**src/rtl/stream_dwc_upsizer.sv**
```systemverilog
// Packs RATIO = OUT_WIDTH/IN_WIDTH narrow stream beats, LSB-first, into one registered wide beat.
// Optional macro DWC_TLAST_EN adds out_V_V_TLAST, which marks the last word of each WORDS_PER_FRAME-word frame.
module stream_dwc_upsizer #(
    parameter int IN_WIDTH        = 8,
    parameter int OUT_WIDTH       = 32,
    parameter int WORDS_PER_FRAME = 16
) (
    input  logic                 ap_clk,
    input  logic                 ap_rst,
    input  logic [IN_WIDTH-1:0]  in0_V_V_TDATA,
    input  logic                 in0_V_V_TVALID,
    output logic                 in0_V_V_TREADY,
    output logic [OUT_WIDTH-1:0] out_V_V_TDATA,
    output logic                 out_V_V_TVALID,
`ifdef DWC_TLAST_EN
    output logic                 out_V_V_TLAST,
`endif
    input  logic                 out_V_V_TREADY
);

    localparam int RATIO = OUT_WIDTH / IN_WIDTH;
    localparam int IDX_W = (RATIO > 2) ? $clog2(RATIO) : 1;
    localparam int ACC_W = ((RATIO > 1) ? (RATIO - 1) : 1) * IN_WIDTH;
    localparam logic [IDX_W-1:0] IDX_LAST = IDX_W'(RATIO - 1);

    generate
        if ((OUT_WIDTH % IN_WIDTH) != 0 || RATIO < 2) begin : g_bad_ratio
            $error("stream_dwc_upsizer: OUT_WIDTH must be an integer multiple (>= 2) of IN_WIDTH");
        end
        if (WORDS_PER_FRAME < 1) begin : g_bad_wpf
            $error("stream_dwc_upsizer: WORDS_PER_FRAME must be >= 1");
        end
    endgenerate

    logic [IDX_W-1:0]     idx_q, idx_d;
    logic [ACC_W-1:0]     acc_q, acc_d;
    logic [OUT_WIDTH-1:0] obuf_q, obuf_d;
    logic                 ovalid_q, ovalid_d;

    logic idx_last;
    logic in_accept;
    logic out_take;
    logic word_load;

    // Only the completing beat can be blocked; partial beats keep flowing while obuf stalls.
    assign idx_last       = (idx_q == IDX_LAST);
    assign in0_V_V_TREADY = !idx_last || !ovalid_q || out_V_V_TREADY;
    assign in_accept      = in0_V_V_TVALID && in0_V_V_TREADY;
    assign out_take       = ovalid_q && out_V_V_TREADY;
    assign word_load      = in_accept && idx_last;

    assign out_V_V_TDATA  = obuf_q;
    assign out_V_V_TVALID = ovalid_q;

    always_comb begin
        idx_d    = idx_q;
        acc_d    = acc_q;
        obuf_d   = obuf_q;
        ovalid_d = ovalid_q;

        if (out_take) begin
            ovalid_d = 1'b0;
        end

        if (in_accept) begin
            if (idx_last) begin
                obuf_d   = {in0_V_V_TDATA, acc_q};
                ovalid_d = 1'b1;
                idx_d    = '0;
            end else begin
                for (int k = 0; k < RATIO - 1; k++) begin
                    if (idx_q == IDX_W'(k)) begin
                        acc_d[k*IN_WIDTH +: IN_WIDTH] = in0_V_V_TDATA;
                    end
                end
                idx_d = idx_q + IDX_W'(1);
            end
        end
    end

    always_ff @(posedge ap_clk or posedge ap_rst) begin
        if (ap_rst) begin
            idx_q    <= '0;
            acc_q    <= '0;
            obuf_q   <= '0;
            ovalid_q <= 1'b0;
        end else begin
            idx_q    <= idx_d;
            acc_q    <= acc_d;
            obuf_q   <= obuf_d;
            ovalid_q <= ovalid_d;
        end
    end

`ifdef DWC_TLAST_EN
    localparam int WCNT_W = (WORDS_PER_FRAME > 1) ? $clog2(WORDS_PER_FRAME) : 1;
    localparam logic [WCNT_W-1:0] WCNT_LAST = WCNT_W'(WORDS_PER_FRAME - 1);

    logic [WCNT_W-1:0] wcnt_q, wcnt_d;
    logic              tlast_q, tlast_d;

    // TLAST travels with obuf, so it is loaded, held and dropped together with the data word.
    always_comb begin
        wcnt_d  = wcnt_q;
        tlast_d = tlast_q;
        if (out_take) begin
            tlast_d = 1'b0;
        end
        if (word_load) begin
            tlast_d = (wcnt_q == WCNT_LAST);
            wcnt_d  = (wcnt_q == WCNT_LAST) ? '0 : wcnt_q + WCNT_W'(1);
        end
    end

    always_ff @(posedge ap_clk or posedge ap_rst) begin
        if (ap_rst) begin
            wcnt_q  <= '0;
            tlast_q <= 1'b0;
        end else begin
            wcnt_q  <= wcnt_d;
            tlast_q <= tlast_d;
        end
    end

    assign out_V_V_TLAST = tlast_q;
`else
    logic unused_load;
    assign unused_load = word_load;
`endif

endmodule

```
**config.mk**
```make
export PLATFORM = asap7
export DESIGN_NAME = stream_dwc_upsizer
export DESIGN_NICKNAME = d
export VERILOG_FILES = /design/src/rtl/stream_dwc_upsizer.sv
export SDC_FILE = /design/constraint.sdc
export NUM_CORES = 1
export LEC_CHECK = 0
export ABC_CLOCK_PERIOD_IN_PS = 220
export BUFFER_PORTS_ARGS = -buffer_cell BUFx2_ASAP7_75t_R
export CAP_MARGIN = 20
export CORE_AREA = 1.5 1.5 10.5 10.7
export CORNER = TC
export DETAILED_ROUTE_END_ITERATION = 12
export DIE_AREA = 0 0 12 12.2
export PLACE_DENSITY = 0.76
export SETUP_SLACK_MARGIN = 15.0
export SKIP_LAST_GASP = 1
export SYNTH_ARGS = -nofsm -noshare
export SYNTH_HDL_FRONTEND = slang
export SYNTH_SLANG_ARGS = --single-unit
```
**constraint.sdc**
```tcl
# times in ps, capacitances in fF
create_clock -name ap_clk -period 220 [get_ports ap_clk]
set_clock_uncertainty 5 [all_clocks]
set_input_delay 22 -clock ap_clk [delete_from_list [all_inputs] [get_ports ap_clk]]
set_output_delay 22 -clock ap_clk [all_outputs]
set_load 1 [all_outputs]
```
# ---- Word level (Yosys, flattened, before mapping)
# Cells that the tools add are included.
dict set report totals {
  wordCells 26
  register_bits 59
  in_bits 12
  out_inout_bits 34
  n_memories 0
  rom_bits 0
  latchBits 0
  ram_bits 0
}
dict set report classes {
  bitwise_logic 1
  n_reduce_logical 11
  n_eq_ne 3
  add_sub_neg 1
  n_div 0
  multipliers 0
  muxes 4
  n_shift 0
  order_cmp 0
}
# cell n
set op_table {}
lappend op_table {{AND reduction 3 bit} 3}
lappend op_table {{== test 2 bit (second input constant)} 2}
lappend op_table {{two-way mux 1 bit} 3}
lappend op_table {{adder 2 x 1 -> 2 bit (second input constant)} 1}
lappend op_table {{== test 2 x 1 -> 1 bit (second input constant)} 1}
lappend op_table {{logical AND 1 bit} 2}
lappend op_table {{logical NOT 1 bit} 2}
lappend op_table {{logical NOT 2 bit} 1}
lappend op_table {{logical OR 1 bit} 2}
lappend op_table {{two-way mux 2 bit} 1}
lappend op_table {{AND reduction 2 bit} 1}
lappend op_table {{inverter 1 bit} 1}

# ---- Depth between registers and ports, before layout
# Gate-level depths: netlist of the first run.
dict set report logic_depth {
  word_depth 6
  mapped_depth 5
  depth_no_buf 3
}

# ---- Least setup slack after synthesis of the first run
# OpenSTA, ideal clock, no wires.
dict set report synth_path {
  path_type {reg2reg}
  start {reg idx_q[0]}
  end {reg acc_q[0]}
  setup_ps 18.9
  n_path_buf 2
  path_stages_with_launch 5
  t_arrival_ps 207.9
  required_ps 196.1
  setup_slack_ps -11.7
  period_less_slack_ps 231.7
  cell_sequence {DFFASRHQNx1 BUFx2 NAND3x1 BUFx2 OA21x2}
}
dict set report synth_via {
  elab_chain_len 6
  word_cells_on_any_way 8
  classes_between {1 x eq/ne; 1 x bitwise; 6 x reduce/logical}
}
# item line_no
set synth_lines {}
lappend synth_lines {{from (decl)} 35} ;# logic [IDX_W-1:0] idx_q, idx_d;
lappend synth_lines {{from (signal assigned)} 88} ;# idx_q <= idx_d;
lappend synth_lines {{== test 2 bit} 46} ;# assign idx_last = (idx_q == IDX_LAST);
lappend synth_lines {{logical NOT 1 bit} 47} ;# assign in0_V_V_TREADY = !idx_last || !ovalid_q || out_V_V_TREADY;
lappend synth_lines {{logical OR 1 bit (2 in a row)} 47}
lappend synth_lines {{logical AND 1 bit} 48} ;# assign in_accept = in0_V_V_TVALID && in0_V_V_TREADY;
lappend synth_lines {{AND reduction 3 bit (no line) (*)} -}
lappend synth_lines {{to (signal assigned)} 84} ;# acc_q <= '0;
lappend synth_lines {{to (signal assigned)} 89} ;# acc_q <= acc_d;
lappend synth_lines {{to (decl)} 36} ;# logic [ACC_W-1:0] acc_q, acc_d;
# Mark *: on every way between the ends. The rest lies on a longest branch, timed or not.
# A chain may end at the register's enable or synchronous reset.

# ---- Worst setup path in the final report of the first run
dict set report layout_path {
  start {reg idx_q[0]}
  end {reg obuf_q[24], in the netlist out_V_V_TDATA[24]}
}
dict set report layout_via {
  elab_chain_len 6
}
# item line_no
set layout_lines {}
lappend layout_lines {{== test 2 bit (*)} 46}
lappend layout_lines {{logical NOT 1 bit} 47}
lappend layout_lines {{logical OR 1 bit (2 in a row)} 47}
lappend layout_lines {{logical AND 1 bit} 48}
lappend layout_lines {{AND reduction 2 bit (no line) (*)} -}
lappend layout_lines {{to (signal assigned)} 90} ;# obuf_q <= obuf_d;
lappend layout_lines {{to (decl)} 37} ;# logic [OUT_WIDTH-1:0] obuf_q, obuf_d;
# Marks and branches as above.

==> results of run 1 <==
[timing repair]
action | in CTS | in global routing
setup buffers | 8 | 2
resized for setup | 31 | 9
hold endpoints to repair | 30 | 0
pin swaps | 21 | 22
hold buffers | 19 | 0
gates cloned | 6 | 2
setup endpoints to repair | 51 | 60
[routing by layer]
metal	global-route usage (%)	vias to the layer above	part of all wire [%]	wire, um
M5	2.81	0	2.9	26
M7	0	-	0	0
M4	1.70	36	11	101
M2	15.4	1767	33	299
M6	0	0	0	0
M1	-	1151	-	-
M3	15.7	264	53	481
[final cells by class]
| type | count | area [um^2] | area share (%) |
|---|---|---|---|
| Sequential cell | 59 | 22.4 | 41.4 |
| Multi-Input combinational cell | 125 | 13.5 | 24.9 |
| Timing Repair Buffer | 97 | 9.16 | 17.0 |
| Inverter | 69 | 3.08 | 5.70 |
| Tie cell | 59 | 2.58 | 4.78 |
| Tap cell | 66 | 1.92 | 3.56 |
| Clock buffer | 14 | 1.36 | 2.51 |
| Clock inverter | 1 | 0.0729 | 0.135 |
[sequential cells by signal, summed over array words and instances (netlist names)]
register / flops
out_V_V_TVALID: 1
idx_q: 2
acc_q: 24
out_V_V_TDATA: 32
[worst paths after layout]
path | endpoint | depth (start not counted)
max | out_V_V_TDATA[24] | 7
min | out_V_V_TDATA[20] | 4
max reg2reg | out_V_V_TDATA[24] | 7
min in group ap_clk | idx_q[0] | 4
min reg2reg | acc_q[10] | 1
max in group asynchronous | out_V_V_TVALID | 5
[cells by family after synthesis]
logic type | share of synthesized area, %
AND/OR/NAND/NOR | 17.2
AO/OA/AOI/OAI | 15.0
other | 0.108
flip-flops | 55.5
buffers and inverters | 12.2
[cells in the final DEF (no fill, tap or decap), types with 2 or more instances in the layout]
master and count:
OR3x1_ASAP7_75t_R 8, INVx3_ASAP7_75t_R 2, BUFx4_ASAP7_75t_R 2, NAND2x1_ASAP7_75t_R 8
AND4x1_ASAP7_75t_R 8, NAND2x2_ASAP7_75t_R 2, BUFx8_ASAP7_75t_R 2, INVx1_ASAP7_75t_R 66
OR5x1_ASAP7_75t_R 32, BUFx12f_ASAP7_75t_R 3, BUFx3_ASAP7_75t_R 12, DFFASRHQNx1_ASAP7_75t_R 59
TIEHIx1_ASAP7_75t_R 59, OA21x2_ASAP7_75t_R 49, BUFx2_ASAP7_75t_R 73, NOR2x2_ASAP7_75t_R 2
AOI21x1_ASAP7_75t_R 9, INVx2_ASAP7_75t_R 2, BUFx6f_ASAP7_75t_R 17
[critical path, cell delays in order (launching register included)]
cell	delay, ps
DFFASRHQNx1_ASAP7_75t_R	66
BUFx3_ASAP7_75t_R	26
BUFx6f_ASAP7_75t_R	18
INVx3_ASAP7_75t_R	7
AND4x2_ASAP7_75t_R	42
BUFx6f_ASAP7_75t_R	24
BUFx6f_ASAP7_75t_R	20
OA21x2_ASAP7_75t_R	22
[through the flow]
step	cell area, um^2	worst slack [ps]	hold WS [ps]	total power [mW]
6_report	54.0	-29.0	1.57	1.47
5_1_grt	54.0	-32.5	1.13	1.52
3_5_place_dp	48.1	-1.03	40.5	1.17
2_1_floorplan	43.1	-0.365	27.7	1.05
3_3_place_gp	48.1	3.24	40.3	1.16
4_1_cts	53.3	-21.3	3.04	1.44
[power by group through the flow]
stage,combinational [mW],sequential (mW),clock (mW)
final,0.663,0.596,0.210
after global routing,0.694,0.603,0.221
after CTS,0.638,0.597,0.210
after detailed placement,0.564,0.610,0
after global placement,0.555,0.608,0
after floorplan,0.444,0.601,0
==> load_flow_metrics.sql, run 1 <==
INSERT INTO impl_metrics (metric_group, metric, value, unit) VALUES
('cts', 'clkLatencyLatePin', '62', 'ps'),
('timing', 'final.period_utilization', '113', '%'),
('power', 'clockPowerShare', '14.3', '%'),
('yosys', 'ys_top_cells_by_count', '69 x INVx1_ASAP7_75t_R, 59 x DFFASRHQNx1_ASAP7_75t_R, 49 x OA21x2_ASAP7_75t_R', ''),
('place', 'dp_cells', '438', ''),
('setup_path', 'worst_ep_arrival_time', '287', 'ps'),
('drt', 'via_density', '6.57', ''),
('yosys', 'synth.cell_area', '40.3', 'um^2'),
('place', 'io_buffer_count', '45', ''),
('final_layout', 'nFillCells', '383', ''),
('drt', 'first_pass_iters', '4', ''),
('place', 'dp_hpwl', '571', 'um'),
('yosys', 'ys_top_cells_by_area', 'DFFASRHQNx1_ASAP7_75t_R 55%, OA21x2_ASAP7_75t_R 12%, OR5x1_ASAP7_75t_R 9.3%', ''),
('cts', 'clock_tree_from_tritoncts', 'done', ''),
('min_path', 'hold_path_class', 'primary input to asynchronous set/reset pin', ''),
('power', 'power_frac_seq', '40.6', '%'),
('timing', 'rsz0062_at_grt', 'yes', ''),
('yosys', 'yosysMostFrequentCell', 'INVx1_ASAP7_75t_R', ''),
('run', 'drv.max_cap_violation_count', '0', ''),
('cts', 'ctsLongestPathBuffers', '2', ''),
('drt', 'drt-total-wl', '908', 'um'),
('grt', 'grt_start_max_net_pins', '39', ''),
('die', 'num_ports', '46', ''),
('drt', 'ant_nets', '0', ''),
('run_status', 'violations_in_the_final_reports', 'negative setup slack', ''),
('final_layout', 'finish.net_count', '432', ''),
('timing', 'final-setup-viol-count', '59', ''),
('timing', 'finalCriticalPeriod', '249', 'ps'),
('timing', 'setup-tns-final', '-984', 'ps'),
('timing', 'finalWorstSetupSlack', '-29.0', 'ps'),
('timing', 'finalHoldViolations', '0', ''),
('die', 'die_h', '12.2', 'um'),
('yosys', 'synth_warnings', '1', ''),
('power', 'power_switching', '0.484', 'mW'),
('setup_path', 'critical_path.max_fanout', '7', ''),
('yosys', 'async_flop_share', '100', '%'),
('grt', 'track_usage', '7.33', '%'),
('drt', 'vias', '3218', ''),
('drt', 'drtIter0Drc', '85', ''),
('timing', 'slew-limit-headroom', '71.6', '%'),
('yosys', 'ys_ff_latch', '59', ''),
('cts', 'root_buffer', 'BUFx2_ASAP7_75t_R', ''),
('power', 'p_comb_share', '45.1', '%'),
('setup_path', 'category_of_the_most_critical_setup_path', 'flip-flop to flip-flop', ''),
('final_layout', 'diodes', '0', ''),
('die', 'starting_density', '50.5', '%'),
('run_status', 'outcome', 'finished, violations left', ''),
('yosys', 'synthesis.instances', '275', ''),
('die', 'die-width', '12', 'um'),
('final_layout', 'post_route_cells_drive_above_1_share', '40.8', '%'),
('yosys', 'yosysUniqueCellTypes', '17', ''),
('die', 'rows', '33', ''),
('setup_path', 'ff_to_ff_setup_slack', '-29', 'ps'),
('timing', 'finalMaxSlewViolations', '0', ''),
('power', 'power.static_leakage', '39.3', 'nW'),
('yosys', 'synth_flop_cell', 'DFFASRHQNx1_ASAP7_75t_R', ''),
('place', 'gp_routability_congestion', '0.518', ''),
('yosys', 'yosysSeqAreaShare', '55.5', '%'),
('setup_path', 'start_kind', 'flip-flop', ''),
('drt', 'drcViolationCount', '0', ''),
('yosys', 'netlist.area_leader.share', '55.5', '%'),
('yosys', 'syn_avg_cell_area', '0.147', 'um^2'),
('yosys', 'synth_area_leader_cell', 'DFFASRHQNx1_ASAP7_75t_R', ''),
('final_layout', 'post-route-util', '67.6', '%'),
('power', 'power_report.internal_total', '0.985', 'mW'),
('setup_path', 'worstPathRequired', '258', 'ps'),
('final_layout', 'layout.cells.non_filler', '490', ''),
('timing', 'clock.fmax', '4.02', 'GHz'),
('setup_path', 'worst_setup_path_end_kind', 'flip-flop', ''),
('power', 'power_density_over_cell_area', '27200', 'mW/mm^2'),
('die', 'fp.dieArea', '146', 'um^2');
No activity file was read; power rests on OpenSTA's default activity.
==> run 2: changes to the inputs <==
--- a/config.mk
+++ b/config.mk
@@ -8,11 +8,10 @@
 export ABC_CLOCK_PERIOD_IN_PS = 220
 export BUFFER_PORTS_ARGS = -buffer_cell BUFx2_ASAP7_75t_R
 export CAP_MARGIN = 20
-export CORE_AREA = 1.5 1.5 10.5 10.7
+export CORE_AREA = 1.5 1.5 11.7 11.9
 export CORNER = TC
 export DETAILED_ROUTE_END_ITERATION = 12
-export DIE_AREA = 0 0 12 12.2
-export PLACE_DENSITY = 0.76
+export DIE_AREA = 0 0 13.2 13.4
 export SETUP_SLACK_MARGIN = 15.0
 export SKIP_LAST_GASP = 1
 export SYNTH_ARGS = -nofsm -noshare
--- a/constraint.sdc
+++ b/constraint.sdc
@@ -3,4 +3,4 @@
 set_clock_uncertainty 5 [all_clocks]
 set_input_delay 22 -clock ap_clk [delete_from_list [all_inputs] [get_ports ap_clk]]
 set_output_delay 22 -clock ap_clk [all_outputs]
-set_load 1 [all_outputs]
+set_load 5 [all_outputs]
==> run 2 against run 1 <==
  * Via count decreased by 5.7%
  * Non-clock buffer count increased by 7
  * Routed wire length decreased by 0.77%
  * Largest power group unchanged
  * The flow still finishes with violations (negative setup slack)
==> load_flow_metrics.sql, run 2 (same netlist as run 1, synthesis figures left out) <==
INSERT INTO impl_metrics (metric_group, metric, value, unit) VALUES
('drt', 'first_pass_iters', '3', ''),
('final_layout', 'largest_reg_flops', '32', ''),
('drt', 'via_density', '5.97', ''),
('timing', 'clock.fmax', '4.05', 'GHz'),
('final_layout', 'post_route_cells_drive_above_1_share', '43.8', '%'),
('power', 'post-layout-total-power', '1.67', 'mW'),
('drt', 'vias', '3034', ''),
('drt', 'drt-total-wl', '901', 'um'),
('setup_path', 'worst_ep_arrival_time', '220', 'ps'),
('power', 'power.static_leakage', '42.3', 'nW'),
('die', 'fp.dieArea', '177', 'um^2'),
('timing', 'finalWorstSetupSlack', '-27.1', 'ps'),
('drt', 'ant_nets', '0', ''),
('cts', 'clock_tree_from_tritoncts', 'done', ''),
('min_path', 'hold_path_class', 'primary input to asynchronous set/reset pin', ''),
('place', 'io_buffer_count', '45', ''),
('grt', 'grt-ovfl-total', '0', ''),
('final_layout', 'finish.net_count', '439', ''),
('grt', 'grt_pass1_vias', '2756', ''),
('final_layout', 'area_growth_syn_to_layout', '39.4', '%'),
('cts', 'clkLatencyLatePin', '62', 'ps'),
('drt', 'routed.top_layer', 'M5', ''),
('setup_path', 'slowest_stage', 'DFFASRHQNx1_ASAP7_75t_R', ''),
('setup_path', 'cell_by_cell_trace_of_the_critical_path', 'OR4x2 -> BUFx6f -> BUFx6f', ''),
('cts', 'ctsLongestPathBuffers', '2', ''),
('timing', 'worst_tran_pin_value', '60.9', 'ps'),
('setup_path', 'critical_path.max_fanout', '2', ''),
('timing', 'finalHoldViolations', '0', ''),
('setup_path', 'worstPathRequired', '193', 'ps'),
('place', 'gp_routability_congestion', '0.524', ''),
('cts', 'cts_buffers', '9', ''),
('grt', 'track_usage', '6.16', '%'),
('setup_path', 'start_kind', 'flip-flop', ''),
('final_layout', 'most_frequent_cells_in_the_layout', '65 x INVx1_ASAP7_75t_R, 59 x DFFASRHQNx1_ASAP7_75t_R, 59 x TIEHIx1_ASAP7_75t_R', ''),
('power', 'worst_ir_drop_vdd', '8150', 'uV'),
('drt', 'drt-m2-wl', '344', 'um'),
('final_layout', 'diodes', '0', ''),
('cts', 'clk_pin_slew', '31', 'ps'),
('cts', 'htree_num_levels', '3', ''),
('setup_path', 'crit_path_start', 'idx_q[0]', ''),
('timing', 'final-setup-viol-count', '37', ''),
('drt', 'wl_m3', '453', 'um'),
('power', 'power_density_over_cell_area', '29800', 'mW/mm^2'),
('drt', 'drcViolationCount', '0', ''),
('cts', 'root_buffer', 'BUFx2_ASAP7_75t_R', ''),
('cts', 'tritoncts_num_sinks', '59', ''),
('timing', 'rsz0062_at_grt', 'yes', ''),
('timing', 'finalMaxSlewViolations', '0', ''),
('timing', 'fin_worst_hold_slack', '8.99', 'ps'),
('grt', 'grt_start_max_net_pins', '42', ''),
('setup_path', 'max_stage_delay', '66', 'ps'),
('place', 'dp_cells', '449', ''),
('setup_path', 'timing.critical_path.mode_cell', 'BUFx6f_ASAP7_75t_R', ''),
('die', 'die-width', '13.2', 'um'),
('final_layout', 'most_common_library_cell_in_the_layout_ignoring_fill_and_taps', 'INVx1_ASAP7_75t_R', ''),
('die', 'area_of_the_placeable_core', '104', 'um^2'),
('drt', 'route.m4.wl', '70', 'um'),
('place', 'dp_hpwl', '575', 'um'),
('setup_path', 'category_of_the_most_critical_setup_path', 'flip-flop to output port', ''),
('setup_path', 'reg2reg_from', 'idx_q[0]', ''),
('timing', 'finalCriticalPeriod', '247', 'ps'),
('timing', 'final.period_utilization', '112', '%'),
('drt', 'wl_per_cell', '1.77', 'um'),
('drt', 'drtIter0Drc', '38', ''),
('run', 'drv.max_cap_violation_count', '0', ''),
('die', 'num_ports', '46', ''),
('die', 'starting_density', '38.7', '%'),
('die', 'rows', '38', ''),
('final_layout', 'layout.cells.non_filler', '508', ''),
('timing', 'slew-limit-headroom', '81.0', '%'),
('final_layout', 'post-route-util', '54.0', '%'),
('setup_path', 'worst_setup_path_end_kind', 'output port', ''),
('run_status', 'violations_in_the_final_reports', 'negative setup slack', ''),
('run_status', 'outcome', 'finished, violations left', ''),
('grt', 'grt_pass1_wl', '1.39', 'mm'),
('die', 'die_h', '13.4', 'um');
run 2: cell count changes in the layout (fill, tap and decap cells not counted), moves of 2 or more:
cell / before / now
INVx2_ASAP7_75t_R: 2 / 4
BUFx4_ASAP7_75t_R: 2 / 0
BUFx2_ASAP7_75t_R: 73 / 55
BUFx12f_ASAP7_75t_R: 3 / 6
NAND2x2_ASAP7_75t_R: 2 / 10
BUFx3_ASAP7_75t_R: 12 / 33
NAND2x1_ASAP7_75t_R: 8 / 0
BUFx4f_ASAP7_75t_R: 1 / 3
run 2: path summary, 6_finish.rpt:
check,depth (start not counted),slack (ps),end
min in group ap_clk,4,13,out_V_V_TVALID
worst max register to register,6,-15,out_V_V_TDATA[31]
worst max-delay path,3,-27,in0_V_V_TREADY
max in group asynchronous,5,165,out_V_V_TDATA[20]
worst min-delay path,5,9,acc_q[19]
worst min register to register,1,51,acc_q[12]
run 2: timing repair:
action	CTS	global route
setup buffers	10	6
pin swaps	8	21
hold endpoints to repair	38	0
gates cloned	7	2
resized for setup	47	32
setup endpoints to repair	60	79
hold buffers	20	0
run 2: metal layers:
metal	track usage, %	up-vias
M3	12.3	160
M4	2.23	44
M5	2.51	0
M7	0	-
M2	13.2	1664
M1	-	1166
M6	0	0
run 2: stage by stage:
step	worst slack, ps	instance area [um^2]	setup TNS (ps)
floorplan	-14.6	43.0	-541
global placement	-2.21	48.3	-16.3
detailed placement	-5.18	48.3	-40.0
CTS	-28.3	54.6	-240
global route	-37.2	56.2	-545
finish	-27.1	56.2	-385
run 2: cell type report:
cell class | count | area (um^2)
Tie cell | 59 | 2.58
Sequential cell | 59 | 22.4
Timing Repair Buffer | 104 | 10.6
Multi-Input combinational cell | 125 | 13.9
Tap cell | 76 | 2.22
Clock buffer | 13 | 1.28
Clock inverter | 3 | 0.233
Fill cell | 537 | 48.0
Inverter | 69 | 3.08
run 2: power breakdown:
group	total, mW	switching, mW	internal [mW]
clock	0.215	0.115	0.100
combinational	0.857	0.443	0.414
sequential	0.601	0.0667	0.534
run 2: worst max-delay path, delay by kind of cell, from the launching register on:
family | cells | cell delay (ps)
AND/OR/NAND/NOR | 1 | 51
flip-flops | 1 | 66
buffers and inverters | 2 | 39
==> run 3: changes to the inputs <==
--- a/config.mk
+++ b/config.mk
@@ -12,6 +12,7 @@
 export CORNER = TC
 export DETAILED_ROUTE_END_ITERATION = 12
 export DIE_AREA = 0 0 13.2 13.4
+export MAX_ROUTING_LAYER = M5
 export SETUP_SLACK_MARGIN = 15.0
 export SKIP_LAST_GASP = 1
 export SYNTH_ARGS = -nofsm -noshare
==> constraint.sdc (replaced) <==
# times in ps, capacitances in fF
create_clock -name ap_clk -period 220 [get_ports ap_clk]
set_clock_uncertainty 5 [all_clocks]
set_input_delay 11 -clock ap_clk [delete_from_list [all_inputs] [get_ports ap_clk]]
set_output_delay 11 -clock ap_clk [all_outputs]
set_load 5 [all_outputs]
==> run 3 against run 2 <==
  * The flow still finishes with violations (negative setup slack)
  * Largest power group unchanged
  * Final cell count is 1.2% higher
  * Hold slack better by 5.3 ps
  * Clock-buffer cell count stayed put
==> load_flow_metrics.sql, run 3 (same netlist as run 1, synthesis figures left out) <==
INSERT INTO impl_metrics (metric_group, metric, value, unit) VALUES
('cts', 'clock_tree_from_tritoncts', 'done', ''),
('timing', 'final-setup-viol-count', '50', ''),
('place', 'io_buffer_count', '45', ''),
('setup_path', 'worstPathRequired', '204', 'ps'),
('setup_path', 'critical_path.max_fanout', '2', ''),
('timing', 'worst_tran_pin_value', '82.4', 'ps'),
('place', 'placement.cell_area', '48.3', 'um^2'),
('place', 'dp_cells', '448', ''),
('drt', 'vias', '3064', ''),
('timing', 'finalHoldViolations', '0', ''),
('final_layout', 'diodes', '0', ''),
('place', 'dp_hpwl', '574', 'um'),
('power', 'power_density_over_cell_area', '29400', 'mW/mm^2'),
('die', 'die-width', '13.2', 'um'),
('power', 'worst_ir_drop_vdd', '7920', 'uV'),
('setup_path', 'cell_by_cell_trace_of_the_critical_path', 'OR4x2 -> BUFx6f -> BUFx6f', ''),
('timing', 'finalCriticalPeriod', '235', 'ps'),
('timing', 'finalWorstSetupSlack', '-15.2', 'ps'),
('drt', 'route.m4.wl', '58', 'um'),
('die', 'starting_density', '38.7', '%'),
('grt', 'grt_pass1_wl', '1.41', 'mm'),
('setup_path', 'timing.critical_path.mode_cell', 'BUFx6f_ASAP7_75t_R', ''),
('drt', 'ant_nets', '0', ''),
('cts', 'tritoncts_num_sinks', '59', ''),
('drt', 'via_density', '5.96', ''),
('run_status', 'outcome', 'finished, violations left', ''),
('timing', 'final.period_utilization', '107', '%'),
('die', 'rows', '38', ''),
('drt', 'wl_per_cell', '1.73', 'um'),
('run_status', 'violations_in_the_final_reports', 'negative setup slack', ''),
('cts', 'root_buffer', 'BUFx2_ASAP7_75t_R', ''),
('drt', 'drtIter0Drc', '59', ''),
('min_path', 'hold_path_class', 'primary input to asynchronous set/reset pin', ''),
('grt', 'track_usage', '8.20', '%'),
('final_layout', 'post_route_cells_drive_above_1_share', '44.5', '%'),
('timing', 'clock.fmax', '4.25', 'GHz'),
('final_layout', 'nFillCells', '554', ''),
('grt', 'grt-ovfl-total', '0', ''),
('final_layout', 'most_frequent_cells_in_the_layout', '82 x BUFx2_ASAP7_75t_R, 65 x INVx1_ASAP7_75t_R, 59 x DFFASRHQNx1_ASAP7_75t_R, 59 x TIEHIx1_ASAP7_75t_R, 49 x OA21x2_ASAP7_75t_R', ''),
('final_layout', 'layout.cells.non_filler', '514', ''),
('cts', 'htree_num_levels', '3', ''),
('die', 'fp.dieArea', '177', 'um^2'),
('cts', 'clkLatencyLatePin', '62', 'ps'),
('cts', 'cts_buffers', '9', ''),
('grt', 'grt_pass1_vias', '2853', ''),
('setup_path', 'start_kind', 'flip-flop', ''),
('setup_path', 'worst_ep_arrival_time', '219', 'ps'),
('timing', 'slew-limit-headroom', '74.3', '%'),
('final_layout', 'largest_reg_flops', '32', ''),
('timing', 'fin_worst_hold_slack', '14.3', 'ps'),
('final_layout', 'finish.net_count', '445', ''),
('grt', 'grt_start_max_net_pins', '42', ''),
('cts', 'ctsLongestPathBuffers', '2', ''),
('setup_path', 'max_stage_delay', '65', 'ps'),
('run', 'drv.max_cap_violation_count', '0', ''),
('die', 'area_of_the_placeable_core', '104', 'um^2'),
('die', 'num_ports', '46', ''),
('setup_path', 'category_of_the_most_critical_setup_path', 'flip-flop to output port', ''),
('drt', 'drt-total-wl', '889', 'um'),
('drt', 'drcViolationCount', '0', ''),
('drt', 'first_pass_iters', '2', ''),
('timing', 'setup-tns-final', '-444', 'ps'),
('timing', 'rsz0062_at_grt', 'yes', ''),
('cts', 'clk_pin_slew', '32', 'ps'),
('final_layout', 'finish.instance_area', '55.9', 'um^2'),
('setup_path', 'slowest_stage', 'DFFASRHQNx1_ASAP7_75t_R', ''),
('power', 'power.static_leakage', '40.5', 'nW'),
('final_layout', 'most_common_library_cell_in_the_layout_ignoring_fill_and_taps', 'BUFx2_ASAP7_75t_R', ''),
('drt', 'wl_m3', '444', 'um'),
('die', 'die_h', '13.4', 'um'),
('setup_path', 'worst_setup_path_end_kind', 'output port', ''),
('final_layout', 'area_growth_syn_to_layout', '38.6', '%'),
('drt', 'drt-m2-wl', '341', 'um'),
('place', 'gp_routability_congestion', '0.551', ''),
('power', 'post-layout-total-power', '1.64', 'mW'),
('timing', 'finalMaxSlewViolations', '0', '');
## run 3: area by class of cell
| class | instances | area [um^2] | area share, % |
|---|---|---|---|
| repair buffers | 110 | 10.2 | 18.2 |
| tie cells | 59 | 2.58 | 4.62 |
| inverters | 69 | 3.08 | 5.50 |
| multi-input cells | 125 | 13.9 | 24.8 |
| clock buffers | 13 | 1.39 | 2.48 |
| flip-flops and latches | 59 | 22.4 | 40.0 |
| clock inverters | 3 | 0.219 | 0.391 |
| well taps | 76 | 2.22 | 3.97 |
## run 3: path summary, 6_finish.rpt
kind                                       start                end  slack [ps]  cells past startpoint
worst max register to register          idx_q[0]  out_V_V_TDATA[21]         -13                      5
min in group ap_clk             in0_V_V_TDATA[3]           acc_q[3]          20                      5
worst min-delay path                      ap_rst  out_V_V_TDATA[11]          14                      6
worst min register to register         acc_q[15]          acc_q[15]          51                      1
worst max-delay path                    idx_q[0]     in0_V_V_TREADY         -15                      3
max in group asynchronous                 ap_rst           acc_q[1]         151                      6
## run 3: stage by stage
step	util, %	worst slack (ps)
after floorplan	-	-14.6
after global placement	46.4	-2.82
after detailed placement	46.4	-5.86
after CTS	52.1	-19.5
after global routing	53.7	-28.1
final	53.7	-15.2
## run 3: worst max-delay path, delay by kind of cell, from the launching register on
kind	cells	cell delay, ps
DFF	1	65
and+or+nand+nor	1	51
buffers and inverters	2	39
## run 3: repair_timing
action / CTS / global route
setup buffers: 9 / 4
endpoints found under the setup margin: 59 / 60
pin swaps: 27 / 10
hold buffers: 23 / 7
cloned: 7 / 0
hold endpoints to repair: 52 / 10
resized for setup: 33 / 16
## run 3: per-layer routing
metal	share of wire, %	track usage, %
M2	38	13.6
M3	50	12.3
M4	6.5	1.96
M5	4.9	3.04
M6	0	-
M7	0	-
## run 3: power by group
group	internal [mW]	switching [mW]
logic	0.383	0.434
clock network	0.110	0.115
registers	0.534	0.0664
